File: src/rtl/stream_packet_fifo_if.sv
// Beat-stream bundle around stream_packet_fifo: upstream (s_*) and downstream (m_*) handshakes.
// The slave modport is the buffer's view; the master modport is the surrounding environment's view.
interface stream_packet_fifo_if #(
    parameter int T_DATA_WIDTH = 4,
    parameter int T_QOS__WIDTH = 2,
    parameter int T_ID___WIDTH = 2
);
    logic [T_DATA_WIDTH-1:0] s_data_in;
    logic [T_QOS__WIDTH-1:0] s_qos_in;
    logic [T_ID___WIDTH-1:0] s_id_in;
    logic                    s_last_in;
    logic                    s_valid_in;
    logic                    s_ready_out;
    logic [T_DATA_WIDTH-1:0] m_data_out;
    logic [T_QOS__WIDTH-1:0] m_qos_out;
    logic [T_ID___WIDTH-1:0] m_id_out;
    logic                    m_last_out;
    logic                    m_valid_out;
    logic                    m_ready_in;

    modport slave (
        input  s_data_in, s_qos_in, s_id_in, s_last_in, s_valid_in, m_ready_in,
        output s_ready_out, m_data_out, m_qos_out, m_id_out, m_last_out, m_valid_out
    );

    modport master (
        output s_data_in, s_qos_in, s_id_in, s_last_in, s_valid_in, m_ready_in,
        input  s_ready_out, m_data_out, m_qos_out, m_id_out, m_last_out, m_valid_out
    );
endinterface

File: src/rtl/stream_packet_fifo.sv
// Store-and-forward packet buffer: a packet is released only once its last beat is stored.
// Define STREAM_PACKET_FIFO_CUT_THROUGH_EN to forward every beat as soon as it is stored.
module stream_packet_fifo #(
    parameter int T_DATA_WIDTH = 4,
    parameter int T_QOS__WIDTH = 2,
    parameter int T_ID___WIDTH = 2,
    parameter int DEPTH        = 8
) (
    input  logic                         clk,
    input  logic                         rst,
    stream_packet_fifo_if.slave          bus,
    output logic [$clog2(DEPTH+1)-1:0]   level_out,
    output logic [$clog2(DEPTH+1)-1:0]   pkt_count_out
);
    localparam int AW  = $clog2(DEPTH);
    localparam int AW1 = AW + 1;
    localparam int CW  = $clog2(DEPTH + 1);
    localparam int EW  = T_DATA_WIDTH + T_QOS__WIDTH + T_ID___WIDTH + 1;
    localparam logic [AW:0] FULL_LVL = AW1'(DEPTH);

    logic [EW-1:0] mem_q [DEPTH];
    logic [AW:0]   wr_ptr_q, wr_ptr_d;
    logic [AW:0]   rd_ptr_q, rd_ptr_d;
    logic [CW-1:0] pkt_cnt_q, pkt_cnt_d;
    logic          ready_q, ready_d;
    logic [AW:0]   level_s, level_d;
    logic [EW-1:0] head_s;
    logic          wr_en_s, rd_en_s, valid_s;
    logic          wr_last_s, rd_last_s;

    // Pointer MSB separates full from empty, so the difference is the exact level.
    assign level_s = wr_ptr_q - rd_ptr_q;
    assign head_s  = mem_q[rd_ptr_q[AW-1:0]];

`ifdef STREAM_PACKET_FIFO_CUT_THROUGH_EN
    assign valid_s = (level_s != '0);
`else
    // A full buffer with no complete packet streams out anyway to avoid deadlock.
    assign valid_s = (level_s != '0) && ((pkt_cnt_q != '0) || (level_s == FULL_LVL));
`endif

    assign wr_en_s   = bus.s_valid_in && ready_q;
    assign rd_en_s   = valid_s && bus.m_ready_in;
    assign wr_last_s = wr_en_s && bus.s_last_in;
    assign rd_last_s = rd_en_s && head_s[EW-1];

    // Next-state for pointers, level, packet count and upstream ready.
    always_comb begin
        wr_ptr_d  = wr_ptr_q;
        rd_ptr_d  = rd_ptr_q;
        level_d   = level_s;
        pkt_cnt_d = pkt_cnt_q;
        if (wr_en_s) begin
            wr_ptr_d = wr_ptr_q + AW1'(1);
        end else begin
            wr_ptr_d = wr_ptr_q;
        end
        if (rd_en_s) begin
            rd_ptr_d = rd_ptr_q + AW1'(1);
        end else begin
            rd_ptr_d = rd_ptr_q;
        end
        case ({wr_en_s, rd_en_s})
            2'b10:   level_d = level_s + AW1'(1);
            2'b01:   level_d = level_s - AW1'(1);
            default: level_d = level_s;
        endcase
        case ({wr_last_s, rd_last_s})
            2'b10:   pkt_cnt_d = pkt_cnt_q + CW'(1);
            2'b01:   pkt_cnt_d = pkt_cnt_q - CW'(1);
            default: pkt_cnt_d = pkt_cnt_q;
        endcase
        // Ready looks at the post-edge level, so a read while full frees the slot one cycle later.
        ready_d = (level_d != FULL_LVL);
    end

    // State registers and beat storage; reset discards everything and clears the entries.
    always_ff @(posedge clk or posedge rst) begin
        if (rst) begin
            wr_ptr_q  <= '0;
            rd_ptr_q  <= '0;
            pkt_cnt_q <= '0;
            ready_q   <= 1'b0;
            for (int i = 0; i < DEPTH; i++) begin
                mem_q[i] <= '0;
            end
        end else begin
            wr_ptr_q  <= wr_ptr_d;
            rd_ptr_q  <= rd_ptr_d;
            pkt_cnt_q <= pkt_cnt_d;
            ready_q   <= ready_d;
            if (wr_en_s) begin
                mem_q[wr_ptr_q[AW-1:0]] <= {bus.s_last_in, bus.s_id_in, bus.s_qos_in, bus.s_data_in};
            end
        end
    end

    assign bus.s_ready_out = ready_q;
    assign bus.m_valid_out = valid_s;
    assign bus.m_data_out  = head_s[T_DATA_WIDTH-1:0];
    assign bus.m_qos_out   = head_s[T_DATA_WIDTH +: T_QOS__WIDTH];
    assign bus.m_id_out    = head_s[T_DATA_WIDTH+T_QOS__WIDTH +: T_ID___WIDTH];
    assign bus.m_last_out  = head_s[EW-1];
    assign level_out       = CW'(level_s);
    assign pkt_count_out   = pkt_cnt_q;
endmodule
File: src/flat_wrapper.sv
// flat-port wrapper written by rule: the top's interface ports become plain ports
module stream_packet_fifo_flat 
#(
    parameter int T_DATA_WIDTH = 4,
    parameter int T_QOS__WIDTH = 2,
    parameter int T_ID___WIDTH = 2,
    parameter int DEPTH        = 8
)
  (clk, rst, level_out, pkt_count_out, bus_s_data_in, bus_s_qos_in, bus_s_id_in, bus_s_last_in, bus_s_valid_in, bus_m_ready_in, bus_s_ready_out, bus_m_data_out, bus_m_qos_out, bus_m_id_out, bus_m_last_out, bus_m_valid_out);
  stream_packet_fifo_if #(.T_DATA_WIDTH(T_DATA_WIDTH), .T_QOS__WIDTH(T_QOS__WIDTH), .T_ID___WIDTH(T_ID___WIDTH)) bus_i ();
  input  logic clk;
  input  logic rst;
  output logic [$clog2(DEPTH+1)-1:0] level_out;
  output logic [$clog2(DEPTH+1)-1:0] pkt_count_out;
  input wire logic [$bits(bus_i.s_data_in)-1:0] bus_s_data_in;
  input wire logic [$bits(bus_i.s_qos_in)-1:0] bus_s_qos_in;
  input wire logic [$bits(bus_i.s_id_in)-1:0] bus_s_id_in;
  input wire logic [$bits(bus_i.s_last_in)-1:0] bus_s_last_in;
  input wire logic [$bits(bus_i.s_valid_in)-1:0] bus_s_valid_in;
  input wire logic [$bits(bus_i.m_ready_in)-1:0] bus_m_ready_in;
  output wire logic [$bits(bus_i.s_ready_out)-1:0] bus_s_ready_out;
  output wire logic [$bits(bus_i.m_data_out)-1:0] bus_m_data_out;
  output wire logic [$bits(bus_i.m_qos_out)-1:0] bus_m_qos_out;
  output wire logic [$bits(bus_i.m_id_out)-1:0] bus_m_id_out;
  output wire logic [$bits(bus_i.m_last_out)-1:0] bus_m_last_out;
  output wire logic [$bits(bus_i.m_valid_out)-1:0] bus_m_valid_out;
  assign bus_i.s_data_in = bus_s_data_in;
  assign bus_i.s_qos_in = bus_s_qos_in;
  assign bus_i.s_id_in = bus_s_id_in;
  assign bus_i.s_last_in = bus_s_last_in;
  assign bus_i.s_valid_in = bus_s_valid_in;
  assign bus_i.m_ready_in = bus_m_ready_in;
  assign bus_s_ready_out = bus_i.s_ready_out;
  assign bus_m_data_out = bus_i.m_data_out;
  assign bus_m_qos_out = bus_i.m_qos_out;
  assign bus_m_id_out = bus_i.m_id_out;
  assign bus_m_last_out = bus_i.m_last_out;
  assign bus_m_valid_out = bus_i.m_valid_out;
  stream_packet_fifo #(.T_DATA_WIDTH(T_DATA_WIDTH), .T_QOS__WIDTH(T_QOS__WIDTH), .T_ID___WIDTH(T_ID___WIDTH), .DEPTH(DEPTH)) u_core (.clk(clk), .rst(rst), .bus(bus_i), .level_out(level_out), .pkt_count_out(pkt_count_out));
endmodule
File: config.mk
export PLATFORM = asap7
export DESIGN_NAME = stream_packet_fifo_flat
export DESIGN_NICKNAME = d
export VERILOG_FILES = /design/src/rtl/stream_packet_fifo_if.sv /design/src/rtl/stream_packet_fifo.sv /design/src/flat_wrapper.sv
export SDC_FILE = /design/constraint.sdc
export NUM_CORES = 1
export LEC_CHECK = 0
export BUFFER_PORTS_ARGS = -buffer_cell BUFx2_ASAP7_75t_R
export CAP_MARGIN = 20
export CELL_PAD_IN_SITES_DETAIL_PLACEMENT = 1
export CELL_PAD_IN_SITES_GLOBAL_PLACEMENT = 1
export CORE_MARGIN = 1.2
export CORE_UTILIZATION = 45
export CORNER = TC
export DETAILED_ROUTE_END_ITERATION = 6
export PLACE_DENSITY_LB_ADDON = 0.1
export SLEW_MARGIN = 15
export SYNTH_ARGS = -nofsm -noshare
export SYNTH_HDL_FRONTEND = slang
export SYNTH_SLANG_ARGS = --single-unit
File: constraint.sdc
# times in ps, capacitances in fF
create_clock -name clk -period 510 [get_ports clk]
set_input_delay 102 -clock clk [delete_from_list [all_inputs] [get_ports clk]]
set_output_delay 102 -clock clk [all_outputs]
set_load 5 [all_outputs]
# --- Word-level counts from Yosys, hierarchy flattened ---
# Index checks and enable logic that the tools add are counted.
classes:
  n_addsub: 7
  n_lt_le_gt_ge: 3
  n_eq_ne: 6
  muxes: 8
  n_bitwise: 2
  n_reduce_logical: 10
op_table:
  columns: ["op", "count"]
  rows:
  - ["bitwise mux 72 bit", 1]
  - ["binary-select mux 9 bit (select 3 bit)", 1]
  - ["demux 9 bit (select 3 bit)", 1]
  - ["two-way mux 9 bit", 3]
  - ["adder 4 x 1 -> 4 bit, second input constant", 4]
  - ["case mux 4 bit (2 select lines)", 2]
  - [">= comparator 4 bit, second input constant", 2]
  - ["inverter 3 -> 4 bit", 2]
  - ["nonzero test 4 bit", 2]
  - ["subtractor 4 x 1 -> 4 bit, second input constant", 2]
  - ["logical AND 1 bit", 6]
  - ["== test 2 x 1 -> 1 bit, second input constant", 2]
  - ["== test 2 bit, second input constant", 2]
  - ["== test 4 bit, second input constant", 1]
  - ["less-than comparator 4 x 1 -> 1 bit, second input constant", 1]
  - ["!= test 4 bit, second input constant", 1]
  - ["subtractor 4 bit", 1]
  - ["nonzero test 2 bit", 1]
  - ["logical OR 1 bit", 1]
word_totals:
  register_bits: 85
  in_bits: 13
  output_inout_bits: 19
  elab_cells: 48

# --- Longest topological paths before layout ---
# Gate-level depths: netlist (run 1).
depth:
  word_depth: 8
  depth_mapped: 14
  ltp_nobuf: 12

# --- Worst setup path before layout (run 1) ---
# OpenSTA, ideal clock, no wires.
synth_path:
  kind: "flip-flop to flip-flop"
  start: "reg u_core.rd_ptr_q[1]"
  end: "reg u_core.pkt_cnt_q[1] (netlist: u_core.pkt_count_out[1])"
  setup_time_ps: 22.9
  arrival_time_ps: 453.8
  t_required_ps: 487.1
  path_slack_ps: 33.3
  path_stages_with_launch: 15
  path_cell_list: "DFFASRHQNx1 > BUFx6f > INVx4 > BUFx2 > FAx1 > XNOR2x2 > XNOR2x2 > AO21x1 > AND4x1 > OA211x2 > BUFx6f > FAx1 > AND2x2 > OA21x2 > NOR3x1"
synth_between:
  elab_chain_len: 8
  word_cells_on_any_way: 15
  cone_classes: "1 x add/sub; 3 x eq/ne; 4 x mux; 1 x bitwise; 6 x reduce/logical"
synth_lines:
  columns: ["item", "line", "rtl"]
  rows:
  - ["start: declaration", "stream_packet_fifo.sv:23", "logic [AW:0] rd_ptr_q, rd_ptr_d;"]
  - ["start signal: assignment", "stream_packet_fifo.sv:89", "rd_ptr_q <= rd_ptr_d;"]
  - ["subtractor 4 bit", "stream_packet_fifo.sv:32", "assign level_s = wr_ptr_q - rd_ptr_q;"]
  - ["== test 4 bit", "stream_packet_fifo.sv:39", "assign valid_s = (level_s != '0) && ((pkt_cnt_q != '0) || (level_s == FULL_LVL));"]
  - ["logical OR 1 bit", "stream_packet_fifo.sv:39", null]
  - ["logical AND 1 bit", "stream_packet_fifo.sv:39", null]
  - ["logical AND 1 bit", "stream_packet_fifo.sv:43", "assign rd_en_s = valid_s && bus.m_ready_in;"]
  - ["logical AND 1 bit *", "stream_packet_fifo.sv:45", "assign rd_last_s = rd_en_s && head_s[EW-1];"]
  - ["== test 2 x 1 -> 1 bit / == test 2 bit (equally long branches)", "stream_packet_fifo.sv:68", "case ({wr_last_s, rd_last_s})"]
  - ["case mux 4 bit (2 select lines) / nonzero test 2 bit (equally long branches)", null, null]
  - ["end signal: assignment", "stream_packet_fifo.sv:90", "pkt_cnt_q <= pkt_cnt_d;"]
  - ["end: declaration", "stream_packet_fifo.sv:24", "logic [CW-1:0] pkt_cnt_q, pkt_cnt_d;"]
# Every way passes the cells marked *; elsewhere a longest branch is shown, timed or not. The select of a mux whose other input is x is not followed.
# A chain may end at the register's enable or synchronous reset.

# --- Final worst setup path (run 1) ---
layout_path:
  start: "reg u_core.rd_ptr_q[0]"
  end: "out bus_m_valid_out"
layout_between:
  elab_chain_len: 4
  word_cells_on_any_way: 5
  cone_classes: "1 x add/sub; 1 x eq/ne; 3 x reduce/logical"
layout_lines:
  columns: ["item", "line", "rtl"]
  rows:
  - ["subtractor 4 bit *", "stream_packet_fifo.sv:32", null]
  - ["== test 4 bit", "stream_packet_fifo.sv:39", null]
  - ["logical OR 1 bit", "stream_packet_fifo.sv:39", null]
  - ["logical AND 1 bit *", "stream_packet_fifo.sv:39", null]
  - ["end: declaration", "flat_wrapper.sv:26", "output wire logic [$bits(bus_i.m_valid_out)-1:0] bus_m_valid_out;"]
# Every way passes the cells marked *; elsewhere a longest branch is shown, timed or not.

==> flow_metrics.env, run 1 <==
export IMPL_worstPathCellList="BUFx4 > XNOR2x2 > AND2x2 > NAND2x1 > INVx1 > NAND2x1 > AND2x2 > BUFx2"
export IMPL_latest_clock_arrival_within_the_worst_skew_pair_ps=65
export IMPL_synth_warnings=1
export IMPL_yosysUniqueCellTypes=32
export IMPL_synth_top_cells_by_count="NAND2x1_ASAP7_75t_R, DFFASRHQNx1_ASAP7_75t_R, OA21x2_ASAP7_75t_R, INVx1_ASAP7_75t_R, OA211x2_ASAP7_75t_R"
export IMPL_setup_viol=0
export IMPL_final_period_utilization_pct=96.4
export IMPL_worst_hold_startpoint="u_core.pkt_count_out[3]"
export IMPL_worstRegToRegCells=10
export IMPL_max_clock_path_buffers=2
export IMPL_postCtsHoldBufs=0
export IMPL_clockRootBuffer="BUFx4_ASAP7_75t_R"
export IMPL_time_the_worst_path_needs_with_i_o_delays_and_setup_ps=492
export IMPL_top_signal_layer_used="M5"
export IMPL_power_density_nw_per_um2=16700
export IMPL_detailedRoute_firstPassIterationCount=3
export IMPL_die_area_sq_um=219
export IMPL_timing_critical_path_from="u_core.rd_ptr_q[0]"
export IMPL_final_setup_skew_ps=4.32
export IMPL_max_vdd_ir_drop_mv=4.34
export IMPL_grt_pass1_wl_um=2240
export IMPL_finalNonFillerCells=677
export IMPL_drv_slew=0
export IMPL_floorplan_io_pins=32
export IMPL_crit_path_max_incr_delay_ps=70
export IMPL_rsz_0062_raised_after_global_routing="false"
export IMPL_post_synth_top_count_cell="NAND2x1_ASAP7_75t_R"
export IMPL_finalHoldViolations=0
export IMPL_syn_to_final_growth_pct=12.2
export IMPL_seq_area_frac_synth_pct=46.5
export IMPL_m2Wirelength_um=588
export IMPL_total_number_of_vias=4592
export IMPL_hpwl_dp_um=898
export IMPL_mean_syn_cell_area_sq_um=0.144
export IMPL_wl_m3_um=714
export IMPL_clk_pin_slew_worst_paths_ps=25
export IMPL_dp_cells=660
export IMPL_grt_start_max_net_pins=51
export IMPL_postRouteWirelength_um=1420
export IMPL_timing_critical_path_to_type="output pin"
export IMPL_slew_of_the_pin_with_the_lowest_slew_margin_ps=243
export IMPL_vias_per_cell=6.78
export IMPL_cp_data_arrival_time_ps=390
export IMPL_first_global_vias=4316
export IMPL_rows=45
export IMPL_min_to="u_core.pkt_count_out[3]"
export IMPL_async_flop_share_pct=100
export IMPL_min_path_cells=1
export IMPL_drc_errors=0
export IMPL_layout_drive_gt1_share_pct=35.6
export IMPL_port_buffers=31
export IMPL_initial_utilization_pct=46.3
export IMPL_postPlaceCellArea_sq_um=75.8
export IMPL_global_route_usage_sum_pct=8.17
export IMPL_worstSetupPathType="flop to output pin"
export IMPL_cp_start_kind="flop"
export IMPL_core_area_sq_um=150
export IMPL_post_synth_top_area_fraction_pct=46.5
export IMPL_top_post_synthesis_cells_by_area="DFFASRHQNx1_ASAP7_75t_R, NAND2x1_ASAP7_75t_R, OA21x2_ASAP7_75t_R"
export IMPL_wl_m4_um=89
export IMPL_antennaDiodeCount=0
export IMPL_fmax_mhz=2030
export IMPL_p_leak_nw=49.6
export IMPL_setup_tns_final_ps=0
export IMPL_synthesis_area_sq_um=69.2
export IMPL_max_cap_viol_count=0
export IMPL_worst_endpoint_required_ps=408
export IMPL_grt_overflow_total=0
export IMPL_path_max_fanout=46
export IMPL_fin_util_pct=51.9
export IMPL_dominantRegCellSynth="DFFASRHQNx1_ASAP7_75t_R"
export IMPL_syn_instance_count=482
export IMPL_gpl_final_weighted_congestion=0.535
export IMPL_run_status="complete, no violations"
export IMPL_tritoncts_clock_tree="built"
export IMPL_clock_tree_htree_level_count=3
export IMPL_rrSetupSlack_ps=54
export IMPL_crit_reg2reg_launch="u_core.rd_ptr_q[0]"
export IMPL_finalInstanceArea_sq_um=77.7
export IMPL_hold_slack_ps=64.1
export IMPL_die_w_um=14.8
export IMPL_finalNetCount=597
export IMPL_cpMaxStageDelayCell="BUFx4_ASAP7_75t_R"
export IMPL_die_height_um=14.8
export IMPL_avgRoutedWirePerCell_um=2.09
export IMPL_crit_reg2reg_capture="u_core.pkt_count_out[1]"
export IMPL_finalWorstSetupSlack_ps=18.4
export IMPL_totalPowerFinal_mw=1.30
export IMPL_drt_initial_drc_count=96
export IMPL_maxSlewHeadroom_pct=23.9
export IMPL_antenna_violating_nets_post_route=0
export IMPL_hold_path_class="flop to flop"
export IMPL_cts_buffers=9
export IMPL_place_ws_ps=43.1
export IMPL_ys_ff_latch=85
export IMPL_cts_num_sinks=85
export IMPL_synth_top_area_cell="DFFASRHQNx1_ASAP7_75t_R"
## routing by layer
| layer | vias to the layer above | global-route usage, % |
|---|---|---|
| M3 | 181 | 16.4 |
| M4 | 26 | 1.71 |
| M1 | 1691 | - |
| M6 | 0 | 0 |
| M7 | - | 0 |
| M2 | 2694 | 19.5 |
| M5 | 0 | 2.23 |
## layout by cell type, fill, tap and decap left out, types with 2 or more instances in the layout
master                   synthesis  routed
NAND2x1_ASAP7_75t_R            108     108
DFFASRHQNx1_ASAP7_75t_R         85      85
TIEHIx1_ASAP7_75t_R              1      85
OA21x2_ASAP7_75t_R              82      82
INVx1_ASAP7_75t_R               42      41
BUFx2_ASAP7_75t_R               29      35
OA211x2_ASAP7_75t_R             30      30
OR3x1_ASAP7_75t_R               16      16
XNOR2x2_ASAP7_75t_R             13      13
OR2x2_ASAP7_75t_R               12      12
AO21x1_ASAP7_75t_R              10      10
OAI21x1_ASAP7_75t_R             10      10
BUFx4_ASAP7_75t_R                0      10
BUFx3_ASAP7_75t_R                4       7
AND2x2_ASAP7_75t_R               6       6
XOR2x2_ASAP7_75t_R               4       4
AND3x1_ASAP7_75t_R               4       4
AND4x1_ASAP7_75t_R               4       4
OR4x1_ASAP7_75t_R                3       3
INVx4_ASAP7_75t_R                2       2
NOR2x1_ASAP7_75t_R               2       2
AO32x1_ASAP7_75t_R               2       2
FAx1_ASAP7_75t_R                 2       2
BUFx8_ASAP7_75t_R                0       2
## flip-flops by register name, summed over array words and instances (netlist names)
| register | flops |
|---|---|
| u_core.mem_q | 72 |
| u_core.pkt_count_out | 4 |
| u_core.rd_ptr_q | 4 |
| u_core.wr_ptr_q | 4 |
| u_core.bus.s_ready_out | 1 |
## final cells by class
type	count	area, sq um
clock buffer	16	1.76
fill	1027	71.9
inverter	45	2.10
multi-input combinational	316	32.1
sequential	85	32.2
tap	90	2.62
tie	85	3.72
timing repair buffer	40	3.12
## worst max path at each step
stage / to / depth (start not counted)
2_1_floorplan: u_core.pkt_count_out[1] / 14
3_3_place_gp: u_core.pkt_count_out[1] / 12
3_5_place_dp: u_core.pkt_count_out[1] / 12
4_1_cts: bus_m_valid_out / 10
5_1_grt: bus_m_valid_out / 8
6_report: bus_m_valid_out / 8
## cells by family (layout without fill, tap and decap cells)
group                      after synthesis  count (layout)  share of synthesized area (%)
other                                    1              85                         0.0632
adders and majority gates                2               2                          0.590
AOI/OAI and AO/OA                      138             138                           21.3
buffers and inverters                   80             101                           6.97
DFF                                     85              85                           46.5
xor gates and xnor gates                18              18                           4.19
and+or+nand+nor                        158             158                           20.3
## power breakdown
| group | switching (mW) | leakage [nW] | total (mW) | internal [mW] |
|---|---|---|---|---|
| logic | 0.388 | 31.2 | 0.763 | 0.375 |
| registers | 0.0759 | 16.3 | 0.413 | 0.337 |
| clock network | 0.0634 | 2.13 | 0.124 | 0.0606 |
## repair_timing
item / 4_1_cts / 5_1_grt
setup buffers: 0 / 1
setup endpoints to repair: 0 / 1
gates resized for setup: 0 / 2
## critical path: cells and delay by family (launching register included)
family	cells	cell delay, ps
XOR/XNOR	1	51
AND/OR/NAND/NOR	4	85
buffers and inverters	3	116
flip-flops	1	68
Power figures use the tool's default switching activity.
==> run 2: changes to the inputs <==
--- a/config.mk
+++ b/config.mk
@@ -7,10 +7,10 @@
 export LEC_CHECK = 0
 export BUFFER_PORTS_ARGS = -buffer_cell BUFx2_ASAP7_75t_R
 export CAP_MARGIN = 20
-export CELL_PAD_IN_SITES_DETAIL_PLACEMENT = 1
-export CELL_PAD_IN_SITES_GLOBAL_PLACEMENT = 1
+export CELL_PAD_IN_SITES_DETAIL_PLACEMENT = 0
+export CELL_PAD_IN_SITES_GLOBAL_PLACEMENT = 2
 export CORE_MARGIN = 1.2
-export CORE_UTILIZATION = 45
+export CORE_UTILIZATION = 42
 export CORNER = TC
 export DETAILED_ROUTE_END_ITERATION = 6
 export PLACE_DENSITY_LB_ADDON = 0.1
==> flow_metrics.env, run 2 (synthesis gave the netlist of run 1 again) <==
export IMPL_postCtsHoldBufs=0
export IMPL_setup_viol=0
export IMPL_drc_errors=0
export IMPL_grt_pass1_wl_um=2200
export IMPL_clk_pin_slew_worst_paths_ps=27
export IMPL_top_usage_layer="M2"
export IMPL_timing_critical_path_from="u_core.rd_ptr_q[0]"
export IMPL_regMostFlops="u_core.mem_q"
export IMPL_cpMaxStageDelayCell="DFFASRHQNx1_ASAP7_75t_R"
export IMPL_port_buffers=31
export IMPL_layout_drive_gt1_share_pct=35.3
export IMPL_tritoncts_clock_tree="built"
export IMPL_antennaDiodeCount=0
export IMPL_max_cap_viol_count=0
export IMPL_final_setup_skew_ps=4.06
export IMPL_latest_clock_arrival_within_the_worst_skew_pair_ps=65
export IMPL_cp_start_kind="flop"
export IMPL_total_number_of_vias=4580
export IMPL_run_status="complete, no violations"
export IMPL_die_w_um=15.2
export IMPL_syn_to_final_growth_pct=12.4
export IMPL_drt_initial_drc_count=119
export IMPL_worstPathCellList="INVx3 > AND2x4 > FAx1 > XNOR2x2 > XNOR2x2 > NAND2x1 > INVx1 > NAND2x1 > AND2x2 > BUFx2"
export IMPL_path_max_fanout=12
export IMPL_m2_usage_pct=19.2
export IMPL_mostFrequentLayoutCells="NAND2x1_ASAP7_75t_R, DFFASRHQNx1_ASAP7_75t_R, TIEHIx1_ASAP7_75t_R"
export IMPL_rsz_0062_raised_after_global_routing="false"
export IMPL_crit_reg2reg_launch="u_core.rd_ptr_q[0]"
export IMPL_antenna_violating_nets_post_route=0
export IMPL_clock_tree_htree_level_count=3
export IMPL_finalHoldViolations=0
export IMPL_crit_path_max_incr_delay_ps=70
export IMPL_rows=46
export IMPL_vias_per_cell=6.78
export IMPL_timing_critical_path_to_type="output pin"
export IMPL_use_m3_pct=14.6
export IMPL_final_period_utilization_pct=97.1
export IMPL_grt_start_max_net_pins=52
export IMPL_max_clock_path_buffers=2
export IMPL_finalNonFillerCells=676
export IMPL_detailedRoute_firstPassIterationCount=4
export IMPL_hold_path_class="flop to flop"
export IMPL_post_cts_setup_buffer_count=0
export IMPL_min_path_cells=1
export IMPL_grt_overflow_total=0
export IMPL_global_route_usage_m4_pct=1.93
export IMPL_maxSlewHeadroom_pct=37.7
export IMPL_number_of_flip_flops_under_the_largest_register_name=72
export IMPL_global_route_usage_sum_pct=7.70
export IMPL_worst_hold_startpoint="u_core.pkt_count_out[3]"
export IMPL_gpl_final_weighted_congestion=0.566
export IMPL_worst_endpoint_required_ps=408
export IMPL_first_global_vias=4051
export IMPL_time_the_worst_path_needs_with_i_o_delays_and_setup_ps=495
export IMPL_p_leak_nw=49.9
export IMPL_hpwl_dp_um=886
export IMPL_core_area_sq_um=158
export IMPL_fmax_mhz=2020
export IMPL_cts_buffers=9
export IMPL_power_density_nw_per_um2=16900
export IMPL_setup_tns_final_ps=0
export IMPL_postRouteWirelength_um=1420
export IMPL_max_vdd_ir_drop_mv=4.64
export IMPL_worstRegToRegCells=12
export IMPL_dp_cells=660
export IMPL_die_area_sq_um=232
export IMPL_cts_resizes=0
export IMPL_clockRootBuffer="BUFx4_ASAP7_75t_R"
export IMPL_avgRoutedWirePerCell_um=2.10
export IMPL_initial_utilization_pct=43.7
export IMPL_floorplan_io_pins=32
export IMPL_layout_commonest_cell="NAND2x1_ASAP7_75t_R"
export IMPL_cts_num_sinks=85
export IMPL_cp_data_arrival_time_ps=393
export IMPL_drv_slew=0
export IMPL_die_height_um=15.2
export IMPL_slew_of_the_pin_with_the_lowest_slew_margin_ps=199
export IMPL_finalNetCount=594
export IMPL_worstSetupPathType="flop to output pin"
## run 2: final timing paths
path,to,slack [ps]
setup / recovery,bus_m_valid_out,15
hold / removal,u_core.pkt_count_out[3],66
setup reg to reg,u_core.pkt_count_out[1],51
hold reg to reg,u_core.pkt_count_out[3],66
max in group asynchronous,u_core.mem_q[64],326
min in group asynchronous,u_core.mem_q[44],68
## run 2: critical path, delay by kind of cell (launching register included)
kind,cells,cell delay (ps)
simple gates,4,92
fa+ha+maj,1,17
xor+xnor,2,74
buf+inv,3,74
flops,1,70
## run 2: metrics by stage
| stage | util, % | area, sq um | hold slack, ps | power [mW] | worst slack, ps |
|---|---|---|---|---|---|
| final | 49.2 | 77.8 | 65.8 | 1.31 | 15.0 |
| after CTS | 49.2 | 77.8 | 65.8 | 1.32 | 9.93 |
| after global routing | 49.2 | 77.8 | 62.1 | 1.36 | 1.74 |
| after detailed placement | 47.8 | 75.7 | 66.9 | 1.18 | 50.1 |
| after floorplan | - | 72.9 | 62.0 | 1.08 | 33.3 |
| after global placement | 47.8 | 75.7 | 65.0 | 1.17 | 54.3 |
## run 2: per-layer routing
layer / vias up / routed length (um) / share of wire, %
M4: 21 / 103 / 7.2
M5: 0 / 22 / 1.5
M2: 2646 / 620 / 44
M3: 227 / 674 / 47
M7: - / 0 / 0
M1: 1686 / - / -
M6: 0 / 0 / 0
## run 2: final cells by class
type                            count  area, sq um
Clock buffer                       15         2.03
Clock inverter                      1       0.0875
Fill cell                         868         80.4
Inverter                           45         2.10
Multi-Input combinational cell    316         32.1
Sequential cell                    85         32.2
Tap cell                           92         2.68
Tie cell                           85         3.72
Timing Repair Buffer               37         2.86
## run 2: power breakdown
group,switching (mW),internal (mW),leakage [nW],total (mW)
Clock,0.0670,0.0751,2.75,0.142
Sequential,0.0768,0.337,16.3,0.414
Combinational,0.386,0.371,30.8,0.757
==> run 3: changes to the inputs <==
--- a/config.mk
+++ b/config.mk
@@ -10,10 +10,11 @@
 export CELL_PAD_IN_SITES_DETAIL_PLACEMENT = 0
 export CELL_PAD_IN_SITES_GLOBAL_PLACEMENT = 2
 export CORE_MARGIN = 1.2
-export CORE_UTILIZATION = 42
+export CORE_UTILIZATION = 30
 export CORNER = TC
 export DETAILED_ROUTE_END_ITERATION = 6
-export PLACE_DENSITY_LB_ADDON = 0.1
+export PLACE_DENSITY = 0.62
+export RECOVER_POWER = 25
 export SLEW_MARGIN = 15
 export SYNTH_ARGS = -nofsm -noshare
 export SYNTH_HDL_FRONTEND = slang
==> flow_metrics.env, run 3 (synthesis gave the netlist of run 1 again) <==
export IMPL_cts_resizes=0
export IMPL_cts_num_sinks=85
export IMPL_drt_initial_drc_count=88
export IMPL_worstPathCellList="BUFx3 > XNOR2x2 > AND2x2 > NAND2x1 > INVx1 > NAND2x1 > AND2x2 > BUFx2"
export IMPL_floorplan_io_pins=32
export IMPL_die_w_um=17.6
export IMPL_die_height_um=17.6
export IMPL_run_status="finished with violations"
export IMPL_setup_viol=0
export IMPL_finalWorstSetupSlack_ps=17.1
export IMPL_totalPowerFinal_mw=1.30
export IMPL_setup_tns_final_ps=0
export IMPL_vias_per_cell=6.45
export IMPL_maxSlewHeadroom_pct=-4.73
export IMPL_rows=55
export IMPL_postRouteWirelength_um=1510
export IMPL_drv_slew=39
export IMPL_finalHoldViolations=0
export IMPL_die_area_sq_um=309
export IMPL_switching_power_of_the_nets_mw=0.536
export IMPL_rsz_0062_raised_after_global_routing="false"
export IMPL_detailedRoute_firstPassIterationCount=3
export IMPL_grt_start_max_net_pins=49
export IMPL_comb_power_share_pct=58.5
export IMPL_grt_overflow_total=0
export IMPL_p_seq_share_pct=32.0
export IMPL_latest_clock_arrival_within_the_worst_skew_pair_ps=66
export IMPL_hpwl_dp_um=952
export IMPL_cp_start_kind="flop"
export IMPL_antenna_violating_nets_post_route=0
export IMPL_clk_network_pwr_share_pct=9.5
export IMPL_final_setup_skew_ps=4.56
export IMPL_multi_input_comb_area_sq_um=32.1
export IMPL_path_max_fanout=44
export IMPL_port_buffers=31
export IMPL_max_clock_path_buffers=2
export IMPL_tritoncts_clock_tree="built"
export IMPL_initial_utilization_pct=30.8
export IMPL_nFillCells=1157
export IMPL_slew_of_the_pin_with_the_lowest_slew_margin_ps=335
export IMPL_worst_endpoint_required_ps=408
export IMPL_drc_errors=0
export IMPL_postCtsHoldBufs=0
export IMPL_mostFrequentLayoutCells="NAND2x1_ASAP7_75t_R, DFFASRHQNx1_ASAP7_75t_R, TIEHIx1_ASAP7_75t_R"
export IMPL_worstPathBufferInverterCount=3
export IMPL_worstSetupPathType="flop to output pin"
export IMPL_regMostFlops="u_core.mem_q"
export IMPL_syn_to_final_growth_pct=13.2
export IMPL_number_of_flip_flops_under_the_largest_register_name=72
export IMPL_gpl_final_weighted_congestion=0.522
export IMPL_regArea_sq_um=32.2
export IMPL_final_period_utilization_pct=96.6
export IMPL_cp_data_arrival_time_ps=391
export IMPL_crit_path_max_incr_delay_ps=73
export IMPL_max_vdd_ir_drop_mv=6.97
export IMPL_layout_commonest_cell="NAND2x1_ASAP7_75t_R"
export IMPL_core_area_sq_um=225
export IMPL_failed_checks="slew limit"
export IMPL_power_density_nw_per_um2=16600
export IMPL_max_cap_viol_count=0
export IMPL_layout_drive_gt1_share_pct=35.4
export IMPL_clk_pin_slew_worst_paths_ps=26
export IMPL_time_the_worst_path_needs_with_i_o_delays_and_setup_ps=493
export IMPL_hold_path_class="flop to flop"
export IMPL_critical_path_top_delay_family="buffers and inverters"
export IMPL_clockRootBuffer="BUFx4_ASAP7_75t_R"
export IMPL_timing_critical_path_to_type="output pin"
export IMPL_cpMaxStageDelayCell="BUFx3_ASAP7_75t_R"
export IMPL_place_ws_ps=52.1
export IMPL_internal_power_mw=0.765
export IMPL_clock_tree_htree_level_count=3
export IMPL_antennaDiodeCount=0
export IMPL_finalNetCount=597
export IMPL_post_cts_setup_buffer_count=0
export IMPL_global_route_usage_sum_pct=6.09
export IMPL_avgRoutedWirePerCell_um=2.16
export IMPL_p_leak_nw=49.4
export IMPL_fmax_mhz=2030
export IMPL_power_switching_share_pct=41.2
export IMPL_cts_buffers=9
export IMPL_total_number_of_vias=4495
export IMPL_grt_pass1_wl_um=2330
export IMPL_first_global_vias=4178
[run 3: worst paths after layout]
check                                        startpoint                      end  slack (ps)  depth (start not counted)
worst max-delay path                 u_core.rd_ptr_q[1]          bus_m_valid_out          17                          8
max in group asynchronous                           rst         u_core.mem_q[19]         190                          3
worst min-delay path            u_core.pkt_count_out[3]  u_core.pkt_count_out[3]          64                          1
min in group asynchronous                           rst  u_core.pkt_count_out[0]         119                          2
worst min register to register  u_core.pkt_count_out[3]  u_core.pkt_count_out[3]          64                          1
worst max register to register       u_core.rd_ptr_q[1]  u_core.pkt_count_out[1]          52                         10
[run 3: stage by stage]
stage	cells	instance area (sq um)	hold WS, ps	utilization, %
after floorplan	566	72.9	62.0	-
after global placement	681	76.5	65.0	34.1
after detailed placement	681	76.5	65.6	34.1
after CTS	697	78.5	64.3	34.9
after global routing	697	78.4	61.7	34.9
final	697	78.4	63.6	34.9
[run 3: power by group through the flow]
stage               combinational [mW]  clock [mW]  sequential [mW]
floorplan                        0.673           0            0.409
global placement                 0.763           0            0.423
detailed placement               0.765           0            0.424
CTS                              0.768       0.128            0.417
global route                     0.799       0.134            0.424
finish                           0.762       0.124            0.416
[run 3: layout make-up]
cell class              count  share of cell area [%]
clock inverters             4                   0.707
tie cells                  85                    4.74
well taps                 110                    4.09
clock buffers              12                    1.75
inverters                  45                    2.64
flip-flops and latches     85                    41.1
multi-input cells         316                    41.0
repair buffers             40                    3.94
[run 3: worst reg2reg max path: cells and delay by family (launching register included)]
family	cells	stage delay, ps
AOI/OAI and AO/OA	3	96
and+or+nand+nor	4	93
buffers and inverters	1	74
DFF	1	72
adders and majority gates	1	55
xor gates and xnor gates	1	53
[run 3: per-layer routing]
layer	vias up	wire length (um)	global-route usage, %
M7	-	0	0
M6	0	0	0
M5	0	30	1.24
M4	18	80	1.98
M3	156	718	12.0
M2	2630	676	14.6
M1	1691	-	-
